## src/rtl/pipeline_hazard_ctrl_if.sv

```systemverilog
// rtl/pipeline_hazard_ctrl_if.sv - hazard controller status inputs and stage control outputs
interface pipeline_hazard_ctrl_if;
    logic       id_valid;
    logic [4:0] id_rs1;
    logic [4:0] id_rs2;
    logic       id_uses_rs1;
    logic       id_uses_rs2;
    logic       ex_valid;
    logic [4:0] ex_rd;
    logic       ex_mem_read;
    logic       ex_is_md;
    logic       ex_branch_taken;
    logic       imem_ready;
    logic       mem_busy;
    logic       pc_en;
    logic       pc_redirect;
    logic       if_id_en;
    logic       if_id_valid_in;
    logic       id_ex_en;
    logic       id_ex_bubble;
    logic       ex_mem_en;
    logic       ex_mem_bubble;
    logic       md_busy;
    logic       md_done;

    modport master (
        output id_valid, id_rs1, id_rs2, id_uses_rs1, id_uses_rs2,
               ex_valid, ex_rd, ex_mem_read, ex_is_md, ex_branch_taken,
               imem_ready, mem_busy,
        input  pc_en, pc_redirect, if_id_en, if_id_valid_in, id_ex_en,
               id_ex_bubble, ex_mem_en, ex_mem_bubble, md_busy, md_done
    );

    modport slave (
        input  id_valid, id_rs1, id_rs2, id_uses_rs1, id_uses_rs2,
               ex_valid, ex_rd, ex_mem_read, ex_is_md, ex_branch_taken,
               imem_ready, mem_busy,
        output pc_en, pc_redirect, if_id_en, if_id_valid_in, id_ex_en,
               id_ex_bubble, ex_mem_en, ex_mem_bubble, md_busy, md_done
    );
endinterface

```

## src/rtl/pipeline_hazard_ctrl.sv

```systemverilog
// rtl/pipeline_hazard_ctrl.sv - stall/flush sequencer for the 5-stage pipeline
module pipeline_hazard_ctrl #(
    parameter int MD_LATENCY = 4
) (
    input  logic                        clk,
    input  logic                        rst,
    pipeline_hazard_ctrl_if.slave       hz
);
    typedef enum logic {RUN, MD_BUSY} fsm_t;

    localparam logic [5:0] MD_INIT = 6'(MD_LATENCY - 2);

    fsm_t       fsm;
    logic [5:0] md_cnt;
    logic       drop_next;

    logic load_use;
    logic md_stall;
    logic branch_act;

    assign load_use = hz.ex_valid & hz.ex_mem_read & (hz.ex_rd != 5'd0) & hz.id_valid &
                      ((hz.id_uses_rs1 & (hz.id_rs1 == hz.ex_rd)) |
                       (hz.id_uses_rs2 & (hz.id_rs2 == hz.ex_rd)));
    assign md_stall   = ((fsm == RUN) & hz.ex_valid & hz.ex_is_md) |
                        ((fsm == MD_BUSY) & (md_cnt != 6'd0));
    // A mul/div in EX cannot branch, so the stall masks any stray branch flag.
    assign branch_act = hz.ex_branch_taken & hz.ex_valid & ~md_stall;

    always_ff @(posedge clk) begin
        if (rst) begin
            fsm       <= RUN;
            md_cnt    <= 6'd0;
            drop_next <= 1'b0;
        end else if (!hz.mem_busy) begin
            if (branch_act) begin
                if (!hz.imem_ready)
                    drop_next <= 1'b1;
            end else if (hz.imem_ready) begin
                drop_next <= 1'b0;
            end
            case (fsm)
                RUN: begin
                    if (hz.ex_valid && hz.ex_is_md) begin
                        fsm    <= MD_BUSY;
                        md_cnt <= MD_INIT;
                    end
                end
                MD_BUSY: begin
                    if (md_cnt != 6'd0)
                        md_cnt <= md_cnt - 6'd1;
                    else
                        fsm <= RUN;
                end
                default: fsm <= RUN;
            endcase
        end
    end

    always_comb begin
        hz.pc_en          = hz.imem_ready;
        hz.pc_redirect    = 1'b0;
        hz.if_id_en       = 1'b1;
        hz.if_id_valid_in = hz.imem_ready & ~drop_next;
        hz.id_ex_en       = 1'b1;
        hz.id_ex_bubble   = 1'b0;
        hz.ex_mem_en      = 1'b1;
        hz.ex_mem_bubble  = 1'b0;
        hz.md_busy        = 1'b0;
        hz.md_done        = 1'b0;
        if (rst) begin
            hz.pc_en          = 1'b0;
            hz.if_id_en       = 1'b0;
            hz.if_id_valid_in = 1'b0;
            hz.id_ex_en       = 1'b0;
            hz.id_ex_bubble   = 1'b1;
            hz.ex_mem_en      = 1'b0;
            hz.ex_mem_bubble  = 1'b1;
        end else if (hz.mem_busy) begin
            hz.pc_en     = 1'b0;
            hz.if_id_en  = 1'b0;
            hz.id_ex_en  = 1'b0;
            hz.ex_mem_en = 1'b0;
        end else if (md_stall) begin
            hz.pc_en         = 1'b0;
            hz.if_id_en      = 1'b0;
            hz.id_ex_en      = 1'b0;
            hz.ex_mem_bubble = 1'b1;
            hz.md_busy       = 1'b1;
        end else if (branch_act) begin
            hz.pc_en          = 1'b1;
            hz.pc_redirect    = 1'b1;
            hz.if_id_valid_in = 1'b0;
            hz.id_ex_bubble   = 1'b1;
        end else if (load_use) begin
            hz.pc_en        = 1'b0;
            hz.if_id_en     = 1'b0;
            hz.id_ex_bubble = 1'b1;
        end else if (!hz.imem_ready) begin
            hz.pc_en          = 1'b0;
            hz.if_id_valid_in = 1'b0;
        end
        // Final mul/div cycle: default enables let the result advance.
        if (!rst && (fsm == MD_BUSY) && (md_cnt == 6'd0) && !hz.mem_busy)
            hz.md_done = 1'b1;
    end
endmodule

```

## src/flat_wrapper.sv

```systemverilog
// flat-port wrapper written by rule: the top's interface ports become plain ports
module pipeline_hazard_ctrl_flat 
#(
    parameter int MD_LATENCY = 4
)
  (clk, rst, hz_id_valid, hz_id_rs1, hz_id_rs2, hz_id_uses_rs1, hz_id_uses_rs2, hz_ex_valid, hz_ex_rd, hz_ex_mem_read, hz_ex_is_md, hz_ex_branch_taken, hz_imem_ready, hz_mem_busy, hz_pc_en, hz_pc_redirect, hz_if_id_en, hz_if_id_valid_in, hz_id_ex_en, hz_id_ex_bubble, hz_ex_mem_en, hz_ex_mem_bubble, hz_md_busy, hz_md_done);
  pipeline_hazard_ctrl_if hz_i ();
  input  logic clk;
  input  logic rst;
  input wire logic [$bits(hz_i.id_valid)-1:0] hz_id_valid;
  input wire logic [$bits(hz_i.id_rs1)-1:0] hz_id_rs1;
  input wire logic [$bits(hz_i.id_rs2)-1:0] hz_id_rs2;
  input wire logic [$bits(hz_i.id_uses_rs1)-1:0] hz_id_uses_rs1;
  input wire logic [$bits(hz_i.id_uses_rs2)-1:0] hz_id_uses_rs2;
  input wire logic [$bits(hz_i.ex_valid)-1:0] hz_ex_valid;
  input wire logic [$bits(hz_i.ex_rd)-1:0] hz_ex_rd;
  input wire logic [$bits(hz_i.ex_mem_read)-1:0] hz_ex_mem_read;
  input wire logic [$bits(hz_i.ex_is_md)-1:0] hz_ex_is_md;
  input wire logic [$bits(hz_i.ex_branch_taken)-1:0] hz_ex_branch_taken;
  input wire logic [$bits(hz_i.imem_ready)-1:0] hz_imem_ready;
  input wire logic [$bits(hz_i.mem_busy)-1:0] hz_mem_busy;
  output wire logic [$bits(hz_i.pc_en)-1:0] hz_pc_en;
  output wire logic [$bits(hz_i.pc_redirect)-1:0] hz_pc_redirect;
  output wire logic [$bits(hz_i.if_id_en)-1:0] hz_if_id_en;
  output wire logic [$bits(hz_i.if_id_valid_in)-1:0] hz_if_id_valid_in;
  output wire logic [$bits(hz_i.id_ex_en)-1:0] hz_id_ex_en;
  output wire logic [$bits(hz_i.id_ex_bubble)-1:0] hz_id_ex_bubble;
  output wire logic [$bits(hz_i.ex_mem_en)-1:0] hz_ex_mem_en;
  output wire logic [$bits(hz_i.ex_mem_bubble)-1:0] hz_ex_mem_bubble;
  output wire logic [$bits(hz_i.md_busy)-1:0] hz_md_busy;
  output wire logic [$bits(hz_i.md_done)-1:0] hz_md_done;
  assign hz_i.id_valid = hz_id_valid;
  assign hz_i.id_rs1 = hz_id_rs1;
  assign hz_i.id_rs2 = hz_id_rs2;
  assign hz_i.id_uses_rs1 = hz_id_uses_rs1;
  assign hz_i.id_uses_rs2 = hz_id_uses_rs2;
  assign hz_i.ex_valid = hz_ex_valid;
  assign hz_i.ex_rd = hz_ex_rd;
  assign hz_i.ex_mem_read = hz_ex_mem_read;
  assign hz_i.ex_is_md = hz_ex_is_md;
  assign hz_i.ex_branch_taken = hz_ex_branch_taken;
  assign hz_i.imem_ready = hz_imem_ready;
  assign hz_i.mem_busy = hz_mem_busy;
  assign hz_pc_en = hz_i.pc_en;
  assign hz_pc_redirect = hz_i.pc_redirect;
  assign hz_if_id_en = hz_i.if_id_en;
  assign hz_if_id_valid_in = hz_i.if_id_valid_in;
  assign hz_id_ex_en = hz_i.id_ex_en;
  assign hz_id_ex_bubble = hz_i.id_ex_bubble;
  assign hz_ex_mem_en = hz_i.ex_mem_en;
  assign hz_ex_mem_bubble = hz_i.ex_mem_bubble;
  assign hz_md_busy = hz_i.md_busy;
  assign hz_md_done = hz_i.md_done;
  pipeline_hazard_ctrl #(.MD_LATENCY(MD_LATENCY)) u_core (.clk(clk), .rst(rst), .hz(hz_i));
endmodule
```

## config.mk

```make
export PLATFORM = ihp-sg13g2
export DESIGN_NAME = pipeline_hazard_ctrl_flat
export DESIGN_NICKNAME = d
export VERILOG_FILES = /design/src/rtl/pipeline_hazard_ctrl_if.sv /design/src/rtl/pipeline_hazard_ctrl.sv /design/src/flat_wrapper.sv
export SDC_FILE = /design/constraint.sdc
export NUM_CORES = 1
export LEC_CHECK = 0
export CORE_AREA = 24 24 87 90
export CTS_BUF_LIST = sg13g2_buf_16
export DETAILED_ROUTE_END_ITERATION = 10
export DIE_AREA = 0 0 111 114
export DONT_BUFFER_PORTS = 1
export GPL_TIMING_DRIVEN = 0
export HOLD_SLACK_MARGIN = 0.12
export PLACE_DENSITY_LB_ADDON = 0.2
export SYNTH_ARGS = -nofsm -noshare
export SYNTH_HDL_FRONTEND = slang
export SYNTH_SLANG_ARGS = --single-unit
```

## constraint.sdc

```tcl
create_clock -name clk -period 2.5 [get_ports clk]
set_input_delay 0.375 -clock clk [delete_from_list [all_inputs] [get_ports clk]]
set_output_delay 0.375 -clock clk [all_outputs]
set_load 0.005 [all_outputs]
```

======== Word-level counts from Yosys, hierarchy flattened ========
Index checks and enable logic that the tools add are counted.
operators by class
  add/sub/neg operators ................... 1
  bitwise operators ....................... 18
  reduce and logical (&&, ||, !) cells .... 12
  equal/unequal tests ..................... 5
  multiplexer cells ....................... 45
operators with widths
  cell                 number
  $mux 1               41
  $and 1x1->1          12
  $mux 6               2
  $pmux 6 s2           1
  $eq 5x5->1           2
  $logic_not 6->1      1
  $ne 2x2->1 const B   3
  $reduce_and 3->1     2
  $reduce_bool 6->1    1
  $sub 6x1->6 const B  1
  $reduce_bool 5->1    1
  $logic_and 1x1->1    4
  $not 1->1            4
  $logic_not 1->1      2
  $or 1x1->1           2
  $pmux 1 s2           1
  $reduce_bool 2->1    1
word-level totals
  input port bits ......................... 26
  flip-flop bits (word level) ............. 8
  logic and storage cells ................. 84
  output and inout port bits .............. 10

======== Depth between registers and ports, before layout ========
Gate-level depths: netlist of the first run.
  depth after elaboration ................. 10
  gate-level depth with buffers ........... 6
  depth with buffers taken out ............ 5

======== Least setup slack after synthesis of the first run ========
OpenSTA, ideal clock, no wires.
  path type ............................... input to output
  start ................................... input hz_ex_rd[4]
  end ..................................... output hz_id_ex_bubble
  cell stages on the path ................. 5
  path slack .............................. 1.159 ns
  arrival time ............................ 0.966 ns
  buffers on the path ..................... 0
  required time ........................... 2.125 ns
  cell sequence ........................... xor2_1 nor4_1 a22oi_1 nor4_1 or3_1
between the ends
  cells in the longest elaborated chain, start to end .. 9
  elaborated cells on any way between the ends .. 14
  those cells by class .................... eq/ne: 2; mux: 5; bitwise: 6; reduce/logical: 1
RTL lines
  what                                              line                                                                                text
  start: declaration                                flat_wrapper.sv:16                                                                  input wire logic [$bits(hz_i.ex_rd)-1:0] hz_ex_rd;
  $eq 5x5->1 (tied with other cells)                pipeline_hazard_ctrl.sv:22                                                          ((hz.id_uses_rs1 & (hz.id_rs1 == hz.ex_rd)) |
  $and 1x1->1, on equally long branches             pipeline_hazard_ctrl.sv:22, pipeline_hazard_ctrl.sv:21, pipeline_hazard_ctrl.sv:23
  $or 1x1->1 / $and 1x1->1 (equally long branches)  pipeline_hazard_ctrl.sv:22, pipeline_hazard_ctrl.sv:21
  $and 1x1->1 (*)                                   pipeline_hazard_ctrl.sv:21                                                          assign load_use = hz.ex_valid & hz.ex_mem_read & (hz.ex_rd != 5'd0) & hz.id_valid &
  $mux 1 (*)                                        pipeline_hazard_ctrl.sv:94                                                          end else if (load_use) begin
  $mux 1 (*)                                        pipeline_hazard_ctrl.sv:89                                                          end else if (branch_act) begin
  $mux 1 (*)                                        pipeline_hazard_ctrl.sv:83                                                          end else if (md_stall) begin
  $mux 1 (*)                                        pipeline_hazard_ctrl.sv:78                                                          end else if (hz.mem_busy) begin
  $mux 1 (*)                                        pipeline_hazard_ctrl.sv:70                                                          if (rst) begin
  end: declaration                                  flat_wrapper.sv:27                                                                  output wire logic [$bits(hz_i.id_ex_bubble)-1:0] hz_id_ex_bubble;
Mark *: on every way between the ends. The rest lies on a longest branch, timed or not.

======== Worst setup path in the final report of the first run ========
  start ................................... register u_core.md_cnt[0]
  end ..................................... output hz_pc_en
between the ends
  cells in the longest elaborated chain, start to end .. 9
RTL lines
  what                      line                        text
  start: declaration        pipeline_hazard_ctrl.sv:14  logic [5:0] md_cnt;
  start signal: assignment  pipeline_hazard_ctrl.sv:50  md_cnt <= md_cnt - 6'd1;
  $reduce_bool 6->1 (*)     pipeline_hazard_ctrl.sv:25  ((fsm == MD_BUSY) & (md_cnt != 6'd0));
  $and 1x1->1 (*)           pipeline_hazard_ctrl.sv:25
  $or 1x1->1 (*)            pipeline_hazard_ctrl.sv:24  assign md_stall = ((fsm == RUN) & hz.ex_valid & hz.ex_is_md) |
  $not 1->1                 pipeline_hazard_ctrl.sv:27  assign branch_act = hz.ex_branch_taken & hz.ex_valid & ~md_stall;
  $and 1x1->1               pipeline_hazard_ctrl.sv:27
  $mux 1                    pipeline_hazard_ctrl.sv:89
  $mux 1 (*)                pipeline_hazard_ctrl.sv:83
  $mux 1 (*)                pipeline_hazard_ctrl.sv:78
  $mux 1 (*)                pipeline_hazard_ctrl.sv:70
  end: declaration          flat_wrapper.sv:22          output wire logic [$bits(hz_i.pc_en)-1:0] hz_pc_en;
Marked as above.

==> results of run 1 <==
==> cells in the mapped netlist (all sizes together) <==
cell / number
a21oi: 9
o21ai: 9
dfrbpq: 8
nor2: 8
xor2: 8
nor4: 7
inv: 6
nor3: 5
and2: 3
buf: 3
nand2: 3
nand2b: 3
nor2b: 3
a22oi: 2
nand4: 2
or2: 2
or3: 2
or4: 2
xnor2: 2
a21o: 1
a221oi: 1
tiehi: 1
==> registers in the layout, indices dropped and copies added, names as in the netlist <==
register / cells
u_core.fsm: 1
u_core.md_cnt: 6
u_core.drop_next: 1
==> layer usage <==
| metal | wire (um) | share of wire | vias to the layer above |
|---|---|---|---|
| Metal3 | 1130 | 0.36 | 9 |
| Metal4 | 38 | 0.012 | 0 |
| Metal1 | - | - | 340 |
| Metal2 | 1990 | 0.63 | 284 |
| Metal5 | 0 | 0 | - |
==> per-stage QoR <==
step	hold slack (ps)	std cells	instance area, sq um	setup WS, ps
5_1_grt	325	102	1440	864
6_report	310	102	1440	941
3_3_place_gp	302	97	1290	1030
3_5_place_dp	302	99	1300	1040
2_1_floorplan	280	97	1290	1160
4_1_cts	310	102	1440	928
==> final cells by class <==
cell class | count | area (sq um)
Clock buffer | 3 | 136
Tie cell | 8 | 58.1
Multi-Input combinational cell | 72 | 775
Timing Repair Buffer | 2 | 14.5
Sequential cell | 8 | 392
Inverter | 6 | 32.7
Fill cell | 250 | 2370
Buffer | 3 | 29.0
==> final timing paths <==
check             depth (start not counted)             start                to  slack [ps]
setup / recovery                          6  u_core.md_cnt[0]          hz_pc_en         940
hold / removal                            2  u_core.md_cnt[5]  u_core.md_cnt[5]         310
setup reg to reg                          6  u_core.md_cnt[0]  u_core.md_cnt[2]        1320
hold reg to reg                           2  u_core.md_cnt[5]  u_core.md_cnt[5]         310
==> critical path: cells and delay by family, from the launching register on <==
family                 cells  cell delay [ps]
and+or+nand+nor            3              560
DFF                        1              220
AOI/OAI and AO/OA          2              180
buffers and inverters      1               90
==> cells by family after synthesis <==
logic type,count (synthesis),share of synthesized area
buf+inv,9,0.0499
simple gates,40,0.320
flops,8,0.317
compound gates,22,0.189
xor+xnor,10,0.117
other cells,1,0.00587
==> power by group through the flow <==
stage	Combinational (W)	Clock [W]	Sequential (W)
final	0.0000420	0.000222	0.000181
after global routing	0.0000465	0.000229	0.000181
after CTS	0.0000424	0.000226	0.000181
after detailed placement	0.0000419	0	0.000182
after global placement	0.0000403	0	0.000182
after floorplan	0.0000340	0	0.000181
==> results.json, run 1 <==
{
  "startpoint_type": "register",
  "ys_seq_area_frac": 0.317,
  "ioPinCount": 36,
  "end_kind": "primary output",
  "cts_tree": "done",
  "power.density_mw_per_mm2": 309,
  "wl_per_cell_um": 31.0,
  "ir_drop_uv": 2140,
  "place_congestion": 0.502,
  "power.leakage_nw": 153,
  "ant_nets": 0,
  "final_nets": 130,
  "port-buffer-count": 0,
  "period_share": 0.623,
  "cap_viol_max_count": 0,
  "diodes": 0,
  "p_sw_frac": 0.167,
  "worstSetupPathType": "register to primary output",
  "cts_root_buf": "buf_16",
  "setup_viol": 0,
  "finClkSkew_ps": 0.0529,
  "path_clk_slew_ps": 20,
  "worstSkewPairLatency_ps": 120,
  "ys_seq_elements": 8,
  "clkPwrFrac": 0.499,
  "power.internal_w": 0.000370,
  "vias_per_cell": 6.21,
  "worstPathRequired_ps": 2120,
  "cts_made_buffers": 3,
  "grt_max_degree": 9,
  "area_growth_pct": 16.3,
  "well_tap_count": 0,
  "cts.sinks": 8,
  "drt-pass1-iter-count": 4,
  "die_w_um": 111,
  "grtUsagemetal4": 0,
  "yosys_warnings": 1,
  "yosys-top-cells-area": "dfrbpq_1 32%, xor2_1 9.4%, o21ai_1 6.6%",
  "yosysUniqueCellTypes": 28,
  "synthCells": 90,
  "rsz0062_at_grt": "no",
  "worst_path_max_delay_cell": "or4_2",
  "tightestPinTransition_ps": 245,
  "track_usage": 0.0341,
  "finalHoldViolCount": 0,
  "fin_crit_ps": 1560,
  "grt_overflow": 0,
  "busiest_layer": "Metal2",
  "p_sw_w": 0.0000741,
  "die_area_sq_mm": 0.0127,
  "core-area_sq_mm": 0.00380,
  "layout_common_cells": "9 x o21ai_1, 8 x nor2_1, 8 x xor2_1, 8 x dfrbpq_1, 8 x tiehi",
  "cts_setup_buffers": 0,
  "metal2_usage": 0.0976,
  "fin_util": 0.378,
  "postCtsHoldBufs": 0,
  "comb_power_share": 0.094,
  "cts_max_level": 1,
  "path_cells": "or4_1 -> buf_4 -> or4_2 -> a21oi_2 -> o21ai_1 -> nor2_1",
  "post_cts_resized": 0,
  "status": "finished, final reports clean",
  "tns_ps": 0,
  "fmax_ghz": 0.642,
  "cp_slowest_stage_delay_ps": 260,
  "rows": 16,
  "hold_path.class": "register to register",
  "antenna_found_initial": 0,
  "slew_violations": 0,
  "yosys.area.top_type": "dfrbpq_1",
  "cp_max_fo": 7,
  "drc": 0,
  "slew_headroom": 0.902,
  "synth.top_cell.area_share": 0.317,
  "grt_pass1_vias": 616,
  "synth.avg_cell_area_sq_um": 13.7,
  "start_util": 0.325,
  "clk_path_buf_depth": 2,
  "drt_wl_total_um": 3160,
  "drv_fanout": 0,
  "seqPwrFrac": 0.406,
  "drive_gt1_frac": 0.118,
  "power_w": 0.000445,
  "metal3_usage": 0.0460,
  "layout.cells.most_common": "o21ai_1",
  "cp.arrival_ps": 1180,
  "syn_area_sq_mm": 0.00124,
  "vias": 633,
  "grt_pass1_wl_um": 4480,
  "hpwl_um": 2630,
  "die_y_um": 114,
  "drtIter0Drc": 45
}
No activity file was read; power rests on OpenSTA's default activity.
==> run 2, diff against run 1 <==
==> constraint.sdc (replaced) <==
create_clock -name clk -period 1.43 [get_ports clk]
set_input_delay 0.2145 -clock clk [delete_from_list [all_inputs] [get_ports clk]]
set_output_delay 0.2145 -clock clk [all_outputs]
set_load 0.005 [all_outputs]
==> run 2 against run 1 <==
Combinational power increased by 97%. Cell area grew 6.9%. Largest cell class unchanged. Non-clock buffer count is 10 higher. Critical endpoint unchanged. Hold slack worse by 92 ps. Final cell count increased by 9.8%. Clock skew is 0.67 ps higher. Worst setup slack lost 900 ps.
==> results.json, run 2 (synthesized netlist as in run 1, its figures left out) <==
{
  "vias": 669,
  "post-place-ws_ps": 158,
  "metal3_usage": 0.0460,
  "grt_pass1_vias": 616,
  "cts_tree": "done",
  "cap_viol_max_count": 0,
  "track_usage": 0.0341,
  "cp.arrival_ps": 1170,
  "rows": 16,
  "p_sw_frac": 0.174,
  "finClkSkew_ps": 0.724,
  "postCtsHoldBufs": 0,
  "ant_nets": 0,
  "power.leakage_nw": 147,
  "setup_ws_ps": 43.3,
  "p_sw_w": 0.000137,
  "top_register": "u_core.md_cnt",
  "grt_max_degree": 9,
  "startpoint_type": "register",
  "vias_per_cell": 5.97,
  "layout_common_cells": "13 x buf_1, 9 x o21ai_1, 8 x xor2_1, 8 x tiehi, 7 x nor2_1",
  "slew_headroom": 0.892,
  "hpwl_um": 2630,
  "diodes": 0,
  "metal2_usage": 0.0976,
  "reg_top3": "u_core.md_cnt: 6 flops, u_core.drop_next: 1 flops, u_core.fsm: 1 flops",
  "power.internal_w": 0.000653,
  "worstSkewPairLatency_ps": 120,
  "area_growth_pct": 24.4,
  "drtIter0Drc": 50,
  "power.density_mw_per_mm2": 515,
  "finalHoldViolCount": 0,
  "drive_gt1_frac": 0.161,
  "end_kind": "primary output",
  "cp_max_fo": 6,
  "busiest_layer": "Metal2",
  "path_clk_slew_ps": 20,
  "ioPinCount": 36,
  "comb_power_share": 0.105,
  "layout.cells.most_common": "buf_1",
  "port-buffer-count": 0,
  "die_y_um": 114,
  "largest_reg_flops": 6,
  "core-area_sq_mm": 0.00380,
  "status": "finished, final reports clean",
  "grt_overflow": 0,
  "tns_ps": 0,
  "hold_path.class": "primary input to register",
  "worstSetupPathType": "register to primary output",
  "die_w_um": 111,
  "rsz0062_at_grt": "yes",
  "clkPwrFrac": 0.495,
  "fmax_ghz": 0.721,
  "setup_viol": 0,
  "cts_made_buffers": 3,
  "grt_pass1_wl_um": 4480,
  "drt_wl_total_um": 3310,
  "period_share": 0.970,
  "power_w": 0.000791,
  "final_nets": 140,
  "cts_max_level": 1,
  "drv_fanout": 0,
  "ir_drop_uv": 4690,
  "fin_crit_ps": 1390,
  "fin_util": 0.404,
  "wl_per_cell_um": 29.5,
  "cts_root_buf": "buf_16",
  "grtUsagemetal4": 0,
  "place_congestion": 0.502,
  "seqPwrFrac": 0.400,
  "worstPathRequired_ps": 1220,
  "crit-reg2reg-launch": "u_core.md_cnt[2]",
  "slew_violations": 0,
  "start_util": 0.325,
  "drc": 0,
  "well_tap_count": 0,
  "worstSetupStartpoint": "u_core.md_cnt[2]",
  "worstHoldStart": "rst",
  "die_area_sq_mm": 0.0127,
  "cts.sinks": 8,
  "clk_path_buf_depth": 2,
  "tightestPinTransition_ps": 272,
  "drt-pass1-iter-count": 4,
  "antenna_found_initial": 0
}
-- run 2: cell count changes in the layout (fill, tap and decap cells not counted), sizes merged --
cell  change
buf      +10
-- run 2: path summary, 6_finish.rpt --
| check | cells past startpoint | slack, ps | end |
|---|---|---|---|
| max | 6 | 40 | hz_pc_en |
| min | 2 | 220 | u_core.md_cnt[5] |
| max reg2reg | 8 | 140 | u_core.md_cnt[2] |
| min reg2reg | 2 | 310 | u_core.md_cnt[3] |
-- run 2: repair_timing --
item,4_1_cts,5_1_grt
resized for setup,0,5
setup endpoints to repair,0,3
setup buffers,0,10
-- run 2: critical path: stages, from the launching register on --
cell and delay, ps:
dfrbpq_2 180, or4_1 200, buf_4 90, or4_2 290, a21oi_2 110, o21ai_1 90, nor2_2 80
-- run 2: per-layer routing --
metal / wire length, um / up-vias
Metal1: - / 363
Metal2: 2130 / 297
Metal3: 1140 / 9
Metal4: 34 / 0
Metal5: 0 / -
-- run 2: area by class of cell --
class,instances,area [sq um]
Buffer,3,29.0
Timing Repair Buffer,12,94.3
Tie cell,8,58.1
Multi-Input combinational cell,72,789
Sequential cell,8,396
Inverter,6,34.5
Clock buffer,3,136
Fill cell,253,2270
-- run 2: metrics by stage --
| stage | hold slack (ps) | instance area (sq um) | instances |
|---|---|---|---|
| finish | 218 | 1540 | 112 |
| global route | 221 | 1540 | 112 |
| CTS | 213 | 1440 | 102 |
| detailed placement | 302 | 1300 | 99 |
| global placement | 302 | 1290 | 97 |
| floorplan | 280 | 1290 | 97 |
-- run 2: power groups by stage --
stage / logic [W] / clock network [W] / registers, W
6_report: 0.0000827 / 0.000392 / 0.000316
5_1_grt: 0.0000904 / 0.000401 / 0.000317
4_1_cts: 0.0000741 / 0.000395 / 0.000316
3_5_place_dp: 0.0000733 / 0 / 0.000318
3_3_place_gp: 0.0000705 / 0 / 0.000318
2_1_floorplan: 0.0000594 / 0 / 0.000316
